--- src/rtl/shift_pkg.sv ---
// shift_pkg: shift op encodings and level-to-stage distribution helpers
package shift_pkg;
  typedef enum logic [1:0] {
    SH_SLL = 2'b00,
    SH_SRL = 2'b01,
    SH_SRA = 2'b10,
    SH_ROR = 2'b11
  } shift_op_e;
  function automatic int lvls_per_stage(input int shamt_w, input int stages);
    return (shamt_w + stages - 1) / stages;
  endfunction
  function automatic int stage_first_lvl(input int shamt_w, input int stages, input int k);
    int f;
    f = k * lvls_per_stage(shamt_w, stages);
    return f < shamt_w ? f : shamt_w;
  endfunction
  function automatic int stage_num_lvl(input int shamt_w, input int stages, input int k);
    int f;
    int l;
    f = stage_first_lvl(shamt_w, stages, k);
    l = lvls_per_stage(shamt_w, stages);
    return shamt_w - f < l ? shamt_w - f : l;
  endfunction
endpackage

--- src/rtl/shift_stage.sv ---
// shift_stage: applies this stage's shift levels, then registers the transaction with elastic advance
module shift_stage
  import shift_pkg::*;
#(
  parameter int WIDTH = 32,
  parameter int TAG_W = 5,
  parameter int FIRST_LVL = 0,
  parameter int NUM_LVL = 1,
  localparam int SHAMT_W = $clog2(WIDTH)
) (
  input  logic               clk,
  input  logic               reset,
  input  logic               dn_adv,
  input  logic               up_valid,
  input  logic [WIDTH-1:0]   up_data,
  input  logic [SHAMT_W-1:0] up_shamt,
  input  logic [1:0]         up_op,
  input  logic [TAG_W-1:0]   up_tag,
  output logic               adv,
  output logic               valid,
  output logic [WIDTH-1:0]   data,
  output logic [SHAMT_W-1:0] shamt,
  output logic [1:0]         op,
  output logic [TAG_W-1:0]   tag
);
  localparam logic [SHAMT_W-1:0] MASK = SHAMT_W'(((1 << NUM_LVL) - 1) << FIRST_LVL);
  localparam logic [SHAMT_W:0] WN = (SHAMT_W + 1)'(WIDTH);
  logic [SHAMT_W-1:0] amt;
  logic [WIDTH-1:0] sra;
  logic [WIDTH-1:0] nxt;
  // only this stage's levels contribute; the sum of enabled 2^i levels is the masked amount
  assign amt = up_shamt & MASK;
  assign sra = $signed(up_data) >>> amt;
  assign nxt = up_op == SH_SLL ? up_data << amt :
               up_op == SH_SRL ? up_data >> amt :
               up_op == SH_SRA ? sra :
               (up_data >> amt) | (up_data << (WN - {1'b0, amt}));
  assign adv = !valid || dn_adv;
  always_ff @(posedge clk) begin
    if (reset) begin
      valid <= 1'b0;
    end else if (adv) begin
      valid <= up_valid;
      data  <= nxt;
      shamt <= up_shamt;
      op    <= up_op;
      tag   <= up_tag;
    end
  end
endmodule

--- src/rtl/shift_pipe.sv ---
// shift_pipe: elastic pipelined barrel shifter (SLL/SRL/SRA/ROR) with sideband tag
module shift_pipe
  import shift_pkg::*;
#(
  parameter int WIDTH = 32,
  localparam int SHAMT_W = $clog2(WIDTH),
  parameter int STAGES = 2,
  parameter int TAG_W = 5
) (
  input  logic               clk,
  input  logic               reset,
  input  logic               in_valid,
  output logic               in_ready,
  input  logic [WIDTH-1:0]   in_data,
  input  logic [SHAMT_W-1:0] in_shamt,
  input  logic [1:0]         in_op,
  input  logic [TAG_W-1:0]   in_tag,
  output logic               out_valid,
  input  logic               out_ready,
  output logic [WIDTH-1:0]   out_data,
  output logic [TAG_W-1:0]   out_tag
);
  if (WIDTH < 4 || (WIDTH & (WIDTH - 1)) != 0) begin : g_bad_width
    $error("shift_pipe: WIDTH must be a power of 2 and at least 4");
  end
  if (STAGES < 1 || STAGES > SHAMT_W) begin : g_bad_stages
    $error("shift_pipe: STAGES must be in 1..SHAMT_W");
  end
  if (TAG_W < 1) begin : g_bad_tag
    $error("shift_pipe: TAG_W must be at least 1");
  end
  logic [STAGES:0] v;
  logic [STAGES:0] adv;
  logic [WIDTH-1:0] d [STAGES+1];
  logic [SHAMT_W-1:0] sh [STAGES+1];
  logic [1:0] op [STAGES+1];
  logic [TAG_W-1:0] tg [STAGES+1];
  assign v[0] = in_valid;
  assign d[0] = in_data;
  assign sh[0] = in_shamt;
  assign op[0] = in_op;
  assign tg[0] = in_tag;
  assign adv[STAGES] = out_ready;
  for (genvar k = 0; k < STAGES; k++) begin : g_st
    shift_stage #(
      .WIDTH(WIDTH),
      .TAG_W(TAG_W),
      .FIRST_LVL(stage_first_lvl(SHAMT_W, STAGES, k)),
      .NUM_LVL(stage_num_lvl(SHAMT_W, STAGES, k))
    ) u_stage (
      .clk(clk),
      .reset(reset),
      .dn_adv(adv[k+1]),
      .up_valid(v[k]),
      .up_data(d[k]),
      .up_shamt(sh[k]),
      .up_op(op[k]),
      .up_tag(tg[k]),
      .adv(adv[k]),
      .valid(v[k+1]),
      .data(d[k+1]),
      .shamt(sh[k+1]),
      .op(op[k+1]),
      .tag(tg[k+1])
    );
  end
  // invalid stage contents are don't-care, so the visible outputs are gated to zero
  assign in_ready  = adv[0] && !reset;
  assign out_valid = v[STAGES];
  assign out_data  = v[STAGES] ? d[STAGES] : '0;
  assign out_tag   = v[STAGES] ? tg[STAGES] : '0;
endmodule
--- config.mk ---
export PLATFORM = ihp-sg13g2
export DESIGN_NAME = shift_pipe
export DESIGN_NICKNAME = d
export VERILOG_FILES = /design/src/rtl/shift_pkg.sv /design/src/rtl/shift_stage.sv /design/src/rtl/shift_pipe.sv
export SDC_FILE = /design/constraint.sdc
export NUM_CORES = 1
export LEC_CHECK = 0
export BUFFER_PORTS_ARGS = -buffer_cell sg13g2_buf_2
export CORE_AREA = 24 24 204 207
export DETAILED_ROUTE_END_ITERATION = 6
export DIE_AREA = 0 0 228 231
export PLACE_DENSITY = 0.7
export SLEW_MARGIN = 20
export SYNTH_ARGS = -nofsm -noshare
export SYNTH_HDL_FRONTEND = slang
export SYNTH_SLANG_ARGS = --single-unit
--- constraint.sdc ---
create_clock -name clk -period 1.6 [get_ports clk]
set_clock_uncertainty 0.15 [all_clocks]
set_input_delay 0.32 -clock clk [delete_from_list [all_inputs] [get_ports clk]]
set_output_delay 0.32 -clock clk [all_outputs]
set_load 0.005 [all_outputs]
==> results of run 1 <==
==> layer usage <==
metal / track usage [%] / up-vias / wire (um)
Metal1: - / 3809 / -
Metal2: 20.0 / 3552 / 16000
Metal3: 13.7 / 295 / 15400
Metal4: 0.205 / 2 / 1890
Metal5: 0 / - / 2
==> metrics by stage <==
| stage | TNS, ns | power, mW | setup slack, ns | utilization [%] | hold slack [ns] |
|---|---|---|---|---|---|
| 2_1_floorplan | 0 | 4.60 | 0.301 | - | 0.111 |
| 3_3_place_gp | -0.0155 | 5.04 | -0.0155 | 49.0 | 0.121 |
| 3_5_place_dp | 0 | 5.07 | 0.0121 | 49.0 | 0.127 |
| 4_1_cts | 0 | 7.25 | 0.0239 | 51.4 | 0.0332 |
| 5_1_grt | 0 | 7.53 | 0.00751 | 51.4 | 0.0121 |
| 6_report | 0 | 7.22 | 0.125 | 51.4 | 0.0332 |
==> placed cells by master (no fill, tap or decap), drive strengths merged <==
| master | instances |
|---|---|
| a21o | 22 |
| tiehi | 80 |
| nor4 | 4 |
| nand4 | 5 |
| nand2b | 18 |
| dfrbpq | 80 |
| and2 | 73 |
| nor2 | 51 |
| mux2 | 86 |
| or4 | 1 |
| mux4 | 48 |
| or2 | 5 |
| a21oi | 74 |
| inv | 28 |
| a221oi | 31 |
| a22oi | 30 |
| nand3b | 3 |
| dlygate4sd3 | 1 |
| o21ai | 75 |
| nor2b | 22 |
| nand2 | 92 |
| and3 | 4 |
| nand3 | 23 |
| nor3 | 36 |
| buf | 260 |
==> flip-flops by register name (all words and copies together) (netlist names) <==
signal / count
g_st.u_stage.shamt: 2
g_st.u_stage.op: 2
g_st.u_stage.valid: 2
g_st.u_stage.data: 64
g_st.u_stage.tag: 10
==> worst max path at each step <==
stage                                       start                                end  slack, ns  depth (start not counted)
6_report       g_st[1].u_stage.valid$_SDFFE_PP0P_                           in_ready       0.12                          5
5_1_grt        g_st[1].u_stage.valid$_SDFFE_PP0P_                           in_ready      0.008                          5
4_1_cts        g_st[1].u_stage.valid$_SDFFE_PP0P_                       out_data[21]       0.02                          4
3_5_place_dp                          in_shamt[0]  g_st[0].u_stage.data[9]$_DFFE_PP_       0.01                          7
3_3_place_gp                          in_shamt[1]  g_st[0].u_stage.data[9]$_DFFE_PP_      -0.02                          8
2_1_floorplan                         in_shamt[1]  g_st[0].u_stage.data[4]$_DFFE_PP_       0.30                          7
==> power by group through the flow <==
stage          Clock, mW  Combinational (mW)  Sequential, mW
2_1_floorplan          0                1.36            3.24
3_3_place_gp           0                1.69            3.36
3_5_place_dp           0                1.70            3.37
4_1_cts             2.18                1.72            3.35
5_1_grt             2.26                1.89            3.38
6_report            2.15                1.73            3.34
==> logic make-up (layout without fill, tap and decap cells) <==
kind of cell           count (synthesis)  count (layout)
AOI/OAI and AO/OA                    232             232
muxes                                134             134
and+or+nand+nor                      337             337
other                                  1              80
DFF                                   80              80
buffers and inverters                153             289
==> worst min-delay path: stages <==
cell and delay, ns:
sg13g2_buf_2 0.06, sg13g2_nand2_1 0.03, sg13g2_o21ai_1 0.04
==> final cells by class <==
| cell class | instances | area, um^2 |
|---|---|---|
| multi-input combinational | 703 | 8670 |
| sequential | 80 | 3920 |
| inverter | 28 | 167 |
| fill | 1879 | 15600 |
| tie | 80 | 581 |
| timing repair buffer | 244 | 2340 |
| clock buffer | 17 | 749 |
==> what timing repair did <==
action | 4_1_cts | 5_1_grt
setup buffers | 0 | 0
hold buffers | 1 | 0
gates resized for setup | 0 | 1
endpoints found under the setup margin | 0 | 34
endpoints found under the hold margin | 2 | 0
==> flow_summary.toml, run 1 <==
[run_status]
run_status = "finished with violations"
violations = "max-fanout violations"

[timing]
post-route-min-period_ns = 1.48
final_max_slew_viol_count = 0
setup_viol = 0
grt_setup_unrepaired = "false"
slew_headroom_pct = 90.8
fanout_violations = 1
final_count_of_hold_timing_violations = 0
fmaxAchievable_ghz = 0.678
worstMarginPinSlew_ns = 0.231
post-route-period-util_pct = 92.2

[routing]
final_antenna_net_count = 0
number_of_remaining_drc_errors = 0
route.final.wire_length_um = 33300
via_count = 7658
first_pass_iters = 5
drt_iter0_drc = 496
routed_wire_length_per_instance_um = 28.9
vias_per_cell = 6.65

[setup_path]
path_delay_family = "buffers and inverters"
crit_buf_inv = 3
critPathCaptureType = "output port"
start_kind = "flip-flop"
reg2reg_to = "g_st[1].u_stage.data[11]$_DFFE_PP_"
crit_arrival_ns = 1.01
critical-path-slowest-cell = "sg13g2_dfrbpq_1"
ff2ff_setup_slack_ns = 0.13
critPathMaxFanout = 8
worstReg2RegStart = "g_st[0].u_stage.op[1]$_DFFE_PP_"
timing.setup.critical_path_class = "reg2out"
ff2ff_path_depth = 7
timing.critical_path.required_ns = 1.13
timing.critical_path.cells = "nand3b_1 > nand2_1 > inv_4 > buf_1 > buf_2"
crit_path_max_incr_delay_ns = 0.19

[min_path]
timing.hold.worst_path_depth = 3
hold_path.class = "in2reg"
hold_path_startpoint = "in_shamt[4]"
endpoint_of_the_worst_hold_path = "g_st[0].u_stage.shamt[4]$_DFFE_PP_"

[power_and_ir_drop]
clkPwrFrac_pct = 29.7
switching_share_of_power_pct = 24.3
p_switching_mw = 1.75
internal-power_mw = 5.47
power.sequential.fraction_pct = 46.3
p_comb_share_pct = 24.0
cellPowerDensity_nw_per_um2 = 440
vdd.ir_drop.worst_uv = 8700
cellLeakagePower_nw = 1070

[floorplanning]
start_util_pct = 44.8
top_level_ports = 87
chipHeight_um = 231
floorplan.rows = 47
core_region_area_um2 = 32000
die-width_um = 228
tapcell.inserted = 0
die_area_um2 = 52700

[logic_synthesis]
synth.distinct_cells = 33
post_synth_inst_count = 937
synthesis.area_um2 = 14300
synth-simple-area-share_pct = 20.0
ys_warn_count = 1
post_synth_most_frequent_cells = "sg13g2_nand2_1 (90), sg13g2_mux2_1 (85), sg13g2_dfrbpq_1 (80), sg13g2_o21ai_1 (75), sg13g2_a21oi_1 (74)"
yosys.area_share.xor_xnor_pct = 0
library_cell_with_the_highest_instance_count_after_synthesis = "sg13g2_nand2_1"
synth_comb_area_leader = "multiplexers"
synth_top_flop_cell = "sg13g2_dfrbpq_1"
synth_top_cells_by_area = "sg13g2_dfrbpq_1 (27%), sg13g2_mux4_1 (13%), sg13g2_mux2_1 (11%)"
post_synth.cell_area_avg_um2 = 15.3
synth_area_leader_cell = "sg13g2_dfrbpq_1"
post_synthesis_register_bit_count = 80
synth_top_area_share_pct = 27.3
share_of_the_synthesized_area_in_compound_gates_ao_oa_aoi_oai_pct = 16.8
ys_seq_area_share_pct = 27.3
yosys-mux-area-fraction_pct = 23.6

[clock_tree]
clkSlewWorstSetupHoldPaths_ns = 0.03
numCtsBuffers = 17
cts.path.max_buffers = 2
cts-htree-levels = 4
clk_latency_ns = 0.31
cts_tree = "done"
cts-root-buf = "sg13g2_buf_8"
clock_sink_count = 80

[cells_and_area]
area_growth_pct = 14.5
finalNetCount = 1202
layout.cells.non_filler = 1152
final_area_um2 = 16400
layout-drive-gt1-share_pct = 14.8
antenna-diode-count = 0

[global_routing]
overflow = 0
grt_usage_pct = 8.34
first_global_vias = 7724
grt_pass1_wl_um = 51400
grt_max_degree = 17
antenna_found_initial = 0

[placed_design]
dp_cells = 1134
gpl.final_weighted_congestion = 0.536
place.port_buffers = 86
dpl_cell_area_um2 = 15700
detailed_place_hpwl_um = 27500

[flow_run]
max_cap_violations = 0
No activity file was read; power rests on OpenSTA's default activity.
==> inputs of run 2 (changes only) <==
--- a/config.mk
+++ b/config.mk
@@ -5,12 +5,14 @@
 export SDC_FILE = /design/constraint.sdc
 export NUM_CORES = 1
 export LEC_CHECK = 0
+export ABC_AREA = 1
 export BUFFER_PORTS_ARGS = -buffer_cell sg13g2_buf_2
-export CORE_AREA = 24 24 204 207
+export CORE_AREA = 24 24 206 209
 export DETAILED_ROUTE_END_ITERATION = 6
-export DIE_AREA = 0 0 228 231
+export DIE_AREA = 0 0 230 233
 export PLACE_DENSITY = 0.7
 export SLEW_MARGIN = 20
 export SYNTH_ARGS = -nofsm -noshare
 export SYNTH_HDL_FRONTEND = slang
+export SYNTH_HIERARCHICAL = 1
 export SYNTH_SLANG_ARGS = --single-unit
==> run 2 against run 1 <==
The run still ends with max-fanout violations unresolved. Sequential share of layout area up 0.13 points. Non-clock buffer count down 19. Area after synthesis down 1.8%. Critical endpoint is now out_data[29]. Register-to-register slack better by 0.07 ns. Routed wire length up 6.7%.
==> flow_summary.toml, run 2 <==
[clock_tree]
cts.path.max_buffers = 2
clk_latency_ns = 0.29
clock_sink_count = 80
cts-htree-levels = 4
cts-root-buf = "sg13g2_buf_8"
numCtsBuffers = 17
holdBufCountCts = 0
clkSlewWorstSetupHoldPaths_ns = 0.03
cts_tree = "done"

[floorplanning]
core_region_area_um2 = 33000
start_util_pct = 42.7
chipHeight_um = 233
die_area_um2 = 53600
tapcell.inserted = 0
die-width_um = 230
top_level_ports = 87
floorplan.rows = 48

[global_routing]
first_global_vias = 8728
gr-usage-metal4_pct = 0.777
grt_usage_pct = 8.79
antenna_found_initial = 0
grt_pass1_wl_um = 55200
grt_max_degree = 17
grt_util_metal2_pct = 20.2
globalRoutemetal3Util_pct = 14.7
overflow = 0
most_congested_layer_reported_by_global_routing = "Metal2"

[cells_and_area]
final.fill_count = 2157
mostFrequentLayoutCell = "sg13g2_nand2_1"
largest_register_ffs = 64
layout-drive-gt1-share_pct = 16.2
layout.cells.non_filler = 1519
area_growth_pct = 16.0
largest_register = "g_st.u_stage/data"
largestRegisters = "g_st.u_stage/data (64), g_st.u_stage/tag (10)"
finalNetCount = 1569
antenna-diode-count = 0
most-common-layout-cells = "sg13g2_nand2_1 (392), sg13g2_nor2_1 (140), sg13g2_a21oi_1 (134), sg13g2_buf_2 (118), sg13g2_inv_1 (98)"

[logic_synthesis]
ys_warn_count = 5
post_synth_inst_count = 1270
post_synth.cell_area_avg_um2 = 11.1
synthesis.area_um2 = 14100

[timing]
post-route-min-period_ns = 1.50
final_count_of_hold_timing_violations = 0
final_max_slew_viol_count = 0
slew_headroom_pct = 87.9
timing.setup.tns_ns = 0
worstMarginPinSlew_ns = 0.304
grt_setup_unrepaired = "false"
fanout_violations = 1
setup_viol = 0
fmaxAchievable_ghz = 0.667
post-route-period-util_pct = 93.7

[routing]
vias_per_cell = 5.70
routed_wire_length_per_instance_um = 23.4
number_of_remaining_drc_errors = 0
final_antenna_net_count = 0
route.final.wire_length_um = 35500
drt_iter0_drc = 510
via_count = 8656
first_pass_iters = 4

[setup_path]
start_kind = "flip-flop"
critPathCaptureType = "output port"
timing.setup.critical_path_class = "reg2out"
critPathMaxFanout = 8
timing.critical_path.required_ns = 1.13
crit_arrival_ns = 1.03

[power_and_ir_drop]
cellLeakagePower_nw = 1100
power.sequential.fraction_pct = 46.8
internal-power_mw = 5.17
p_switching_mw = 1.85
p_comb_share_pct = 22.6
fin_total_pwr_mw = 7.02
vdd.ir_drop.worst_uv = 18500
clkPwrFrac_pct = 30.6
switching_share_of_power_pct = 26.4
cellPowerDensity_nw_per_um2 = 430

[placed_design]
dp_cells = 1502
detailed_place_hpwl_um = 29700
gpl.final_weighted_congestion = 0.539
place.port_buffers = 86

[min_path]
hold_path.class = "in2reg"

[run_status]
run_status = "finished with violations"
violations = "max-fanout violations"

[flow_run]
max_cap_violations = 0
## run 2: final cells by class
cell class / count / area [um^2] / share of cell area [%]
inverter: 139 / 842 / 5.15
clock buffer: 17 / 749 / 4.59
sequential: 80 / 3920 / 24.0
tie: 80 / 581 / 3.55
multi-input combinational: 978 / 8220 / 50.3
timing repair buffer: 225 / 2020 / 12.4
## run 2: worst paths after layout
| check | slack, ns | cells past startpoint | start | end |
|---|---|---|---|---|
| worst max-delay path | 0.10 | 5 | g_st[1].u_stage/valid$_SDFFE_PP0P_ | out_data[29] |
| worst min-delay path | 0.03 | 2 | reset | g_st[0].u_stage/valid$_SDFFE_PP0P_ |
| worst max register to register | 0.20 | 10 | g_st[0].u_stage/shamt[3]$_DFFE_PP_ | g_st[1].u_stage/data[23]$_DFFE_PP_ |
| worst min register to register | 0.15 | 2 | g_st[0].u_stage/data[30]$_DFFE_PP_ | g_st[0].u_stage/data[30]$_DFFE_PP_ |
## run 2: repair_timing
action,4_1_cts,5_1_grt
resized for setup,4,1
setup endpoints to repair,28,1
setup buffers,0,0
endpoints found under the hold margin,0,0
## run 2: power by group through the flow
stage	clock network [mW]	registers, mW	logic (mW)
global route	2.28	3.32	1.77
detailed placement	0	3.31	1.55
floorplan	0	3.21	1.14
global placement	0	3.30	1.53
CTS	2.19	3.29	1.56
finish	2.15	3.29	1.59
## run 2: per-stage QoR
stage	cell area (um^2)	setup slack [ns]	hold slack, ns	utilization, %
after floorplan	14600	0.323	0.121	-
after global placement	15600	0.0431	0.138	47.2
after detailed placement	15600	0.00345	0.152	47.2
after CTS	16300	0.0618	0.00383	49.5
after global routing	16300	0.00752	0.00374	49.5
final	16300	0.100	0.0257	49.5
## run 2: per-layer routing
layer   vias to the layer above  routed length, um  part of all wire (%)
Metal5                        -                 17                 0.048
Metal3                      324              16700                    47
Metal4                        2               2390                   6.7
Metal1                     4481                  -                     -
Metal2                     3849              16500                    46
## run 2: worst max-delay path, cell delays in order (launching register included)
cell and delay [ns]:
sg13g2_dfrbpq_1 0.20, sg13g2_buf_2 0.15, sg13g2_buf_1 0.20, sg13g2_nand2_2 0.08, sg13g2_inv_2 0.03, sg13g2_buf_2 0.07
==> inputs of run 3 (changes only) <==
--- a/config.mk
+++ b/config.mk
@@ -7,12 +7,13 @@
 export LEC_CHECK = 0
 export ABC_AREA = 1
 export BUFFER_PORTS_ARGS = -buffer_cell sg13g2_buf_2
-export CORE_AREA = 24 24 206 209
+export CELL_PAD_IN_SITES_DETAIL_PLACEMENT = 0
+export CELL_PAD_IN_SITES_GLOBAL_PLACEMENT = 2
+export CORE_AREA = 18 18 212 215
 export DETAILED_ROUTE_END_ITERATION = 6
 export DIE_AREA = 0 0 230 233
-export PLACE_DENSITY = 0.7
+export PLACE_DENSITY = 0.89
 export SLEW_MARGIN = 20
 export SYNTH_ARGS = -nofsm -noshare
 export SYNTH_HDL_FRONTEND = slang
-export SYNTH_HIERARCHICAL = 1
 export SYNTH_SLANG_ARGS = --single-unit
==> run 3 against run 2 <==
The flow still finishes with violations (max-fanout violations). Area after synthesis fell by 4.9%. Combinational power down 4%. Worst setup slack improved by 0.024 ns. Register-to-register slack got worse by 0.08 ns. Clock power hardly changed. Non-clock buffer count up 26. Sequential share of layout area rose by 0.52 points. Worst hold slack gained 0.019 ns. Cell count down 3.2%. Die area unchanged. Critical path depth increased by 3. First-iteration DRC count fell by 10%.
==> flow_summary.toml, run 3 <==
[floorplanning]
top_level_ports = 87
die-width_um = 230
floorplan.rows = 51
chipHeight_um = 233
start_util_pct = 35.9
die_area_um2 = 53600
tapcell.inserted = 0
core_region_area_um2 = 37300

[cells_and_area]
antenna-diode-count = 0
largestRegisters = "g_st.u_stage.data (64), g_st.u_stage.tag (10)"
mostFrequentLayoutCell = "sg13g2_nand2_1"
layout.cells.non_filler = 1470
final_area_um2 = 16000
seqCellArea_um2 = 3920
largest_register = "g_st.u_stage.data"
final.fill_count = 2555
layout-drive-gt1-share_pct = 12.8
fin_util_pct = 42.9
area_growth_pct = 19.5
finalNetCount = 1520
multi_input_area_um2 = 7550
most-common-layout-cells = "sg13g2_nand2_1 (277), sg13g2_inv_1 (149), sg13g2_nor2_1 (131), sg13g2_a21oi_1 (128), sg13g2_o21ai_1 (124)"
largest_register_ffs = 64

[logic_synthesis]
library_cell_with_the_highest_instance_count_after_synthesis = "sg13g2_nand2_1"
synthesis.area_um2 = 13400
synth_top_cells_by_area = "sg13g2_dfrbpq_1 (29%), sg13g2_nand2_1 (15%), sg13g2_a21oi_1 (8.7%)"
synth.distinct_cells = 34
post_synth_most_frequent_cells = "sg13g2_nand2_1 (277), sg13g2_inv_1 (149), sg13g2_nor2_1 (131), sg13g2_a21oi_1 (128), sg13g2_o21ai_1 (124)"
synth_top_flop_cell = "sg13g2_dfrbpq_1"
post_synth.cell_area_avg_um2 = 11.2
post_synthesis_register_bit_count = 80
ys_warn_count = 1
post_synth_inst_count = 1198
synth_area_leader_cell = "sg13g2_dfrbpq_1"
ys_seq_area_share_pct = 29.3
synth_top_area_share_pct = 29.3

[timing]
holdWs_ns = 0.0447
post-route-min-period_ns = 1.48
setup_viol = 0
post-route-period-util_pct = 92.2
slew_headroom_pct = 89.3
timing.setup.tns_ns = 0
fmaxAchievable_ghz = 0.678
final_max_slew_viol_count = 0
final.setup.worst_slack_ns = 0.124
grt_setup_unrepaired = "false"
final_count_of_hold_timing_violations = 0
fanout_violations = 1
worstMarginPinSlew_ns = 0.267

[power_and_ir_drop]
cellPowerDensity_nw_per_um2 = 433
vdd.ir_drop.worst_uv = 13900
cellLeakagePower_nw = 1370
fin_total_pwr_mw = 6.93

[routing]
metal4_length_um = 1300
vias_per_cell = 5.66
via_count = 8315
final_antenna_net_count = 0
drt_iter0_drc = 458
metal3_wl_um = 16800
wl_metal2_um = 17400
number_of_remaining_drc_errors = 0
first_pass_iters = 4
routed_wire_length_per_instance_um = 24.1
route.final.wire_length_um = 35400

[clock_tree]
cts_tree = "done"
cts-root-buf = "sg13g2_buf_8"
clk_latency_ns = 0.30
clock_sink_count = 80
cts.path.max_buffers = 2
cts-htree-levels = 4
postCtsSetupRepairBufs = 0
numCtsBuffers = 17
clkSlewWorstSetupHoldPaths_ns = 0.03

[global_routing]
grt_max_degree = 17
first_global_vias = 8470
overflow = 0
grt_usage_pct = 8.69
antenna_found_initial = 0
grt_pass1_wl_um = 54400

[setup_path]
startpoint = "g_st[0].u_stage.shamt[3]$_DFFE_PP_"
ff2ff_setup_slack_ns = 0.12
crit_path_end = "g_st[1].u_stage.data[16]$_DFFE_PP_"
path_delay_family = "buffers and inverters"
crit_path_max_incr_delay_ns = 0.27
timing.critical_path.required_ns = 1.62
path_depth = 8
timing.setup.critical_path_class = "reg2reg"
start_kind = "flip-flop"
worstReg2RegStart = "g_st[0].u_stage.shamt[3]$_DFFE_PP_"
timing.critical_path.cells = "buf_2 > buf_1 > nand2_1 > and2_1 > o21ai_1 > a21oi_1 > nand2b_1 > a21oi_1"
critical_path.most_common_cell = "sg13g2_a21oi_1"
reg2reg_to = "g_st[1].u_stage.data[16]$_DFFE_PP_"
critical-path-slowest-cell = "sg13g2_dfrbpq_1"
crit_arrival_ns = 1.50
critPathMaxFanout = 8
critPathCaptureType = "flip-flop"
ff2ff_path_depth = 8
crit_buf_inv = 2

[placed_design]
gpl.final_weighted_congestion = 0.503
pre_cts_ws_ns = -0.0814
place.port_buffers = 86
dp_cells = 1452
detailed_place_hpwl_um = 29900
dpl_cell_area_um2 = 15200

[min_path]
hold_path.class = "in2reg"

[run_status]
violations = "max-fanout violations"
run_status = "finished with violations"

[flow_run]
max_cap_violations = 0
run 3: changes by cell type in the layout (fill, tap and decap cells not counted), sizes merged, moves of 8 or more:
cell and change:
nand2 -145, nor2 -11, mux2 -9, nor3 +8, a21o +10, o21ai +41, a221oi +12, inv +22
buf +25
run 3: what timing repair did:
item	4_1_cts	5_1_grt
hold buffers	1	0
endpoints found under the setup margin	30	12
hold endpoints to repair	2	0
pin swaps	0	0
gates resized for setup	1	3
run 3: layout make-up:
class | count | area share, %
inverter | 161 | 5.75
timing repair buffer | 251 | 14.2
sequential | 80 | 24.5
clock buffer | 17 | 4.69
tie | 80 | 3.63
multi-input combinational | 881 | 47.2
run 3: worst min-delay path by stage:
stage,slack [ns],depth (start not counted),end,startpoint
2_1_floorplan,0.12,2,g_st[1].u_stage.data[28]$_DFFE_PP_,g_st[1].u_stage.data[28]$_DFFE_PP_
3_3_place_gp,0.13,2,g_st[1].u_stage.tag[2]$_DFFE_PP_,g_st[1].u_stage.tag[2]$_DFFE_PP_
3_5_place_dp,0.13,2,g_st[1].u_stage.data[0]$_DFFE_PP_,g_st[1].u_stage.data[0]$_DFFE_PP_
4_1_cts,0.03,3,g_st[0].u_stage.valid$_SDFFE_PP0P_,in_valid
5_1_grt,0.03,3,g_st[0].u_stage.tag[4]$_DFFE_PP_,in_tag[4]
6_report,0.04,3,g_st[0].u_stage.valid$_SDFFE_PP0P_,in_valid
run 3: cell families (layout without fill, tap and decap cells):
logic type      Yosys count  after routing  share of synthesized area [%]
mux                       4              4                          0.542
simple gates            569            569                           33.6
compound gates          305            305                           22.0
flops                    80             80                           29.3
xor+xnor                  3              3                          0.325
other cells               1             80                         0.0542
buf+inv                 236            429                           14.2
run 3: worst register-to-register path: cells and delay by family (launching register included):
family	cells	stage delay, ns
buffers and inverters	2	0.32
flip-flops	1	0.27
AO/OA/AOI/OAI	3	0.30
AND/OR/NAND/NOR	3	0.30
run 3: per-layer routing:
layer	up-vias	part of all wire [%]	track usage, %
Metal5	-	0	0
Metal3	200	47	14.7
Metal4	0	3.7	0.0399
Metal2	3727	49	20.4
Metal1	4388	-	-
run 3: power breakdown:
| group | total [mW] | switching, mW | internal [mW] |
|---|---|---|---|
| Sequential | 3.24 | 0.166 | 3.07 |
| Combinational | 1.52 | 0.949 | 0.574 |
| Clock | 2.16 | 0.668 | 1.49 |
| Total | 6.93 | 1.78 | 5.14 |
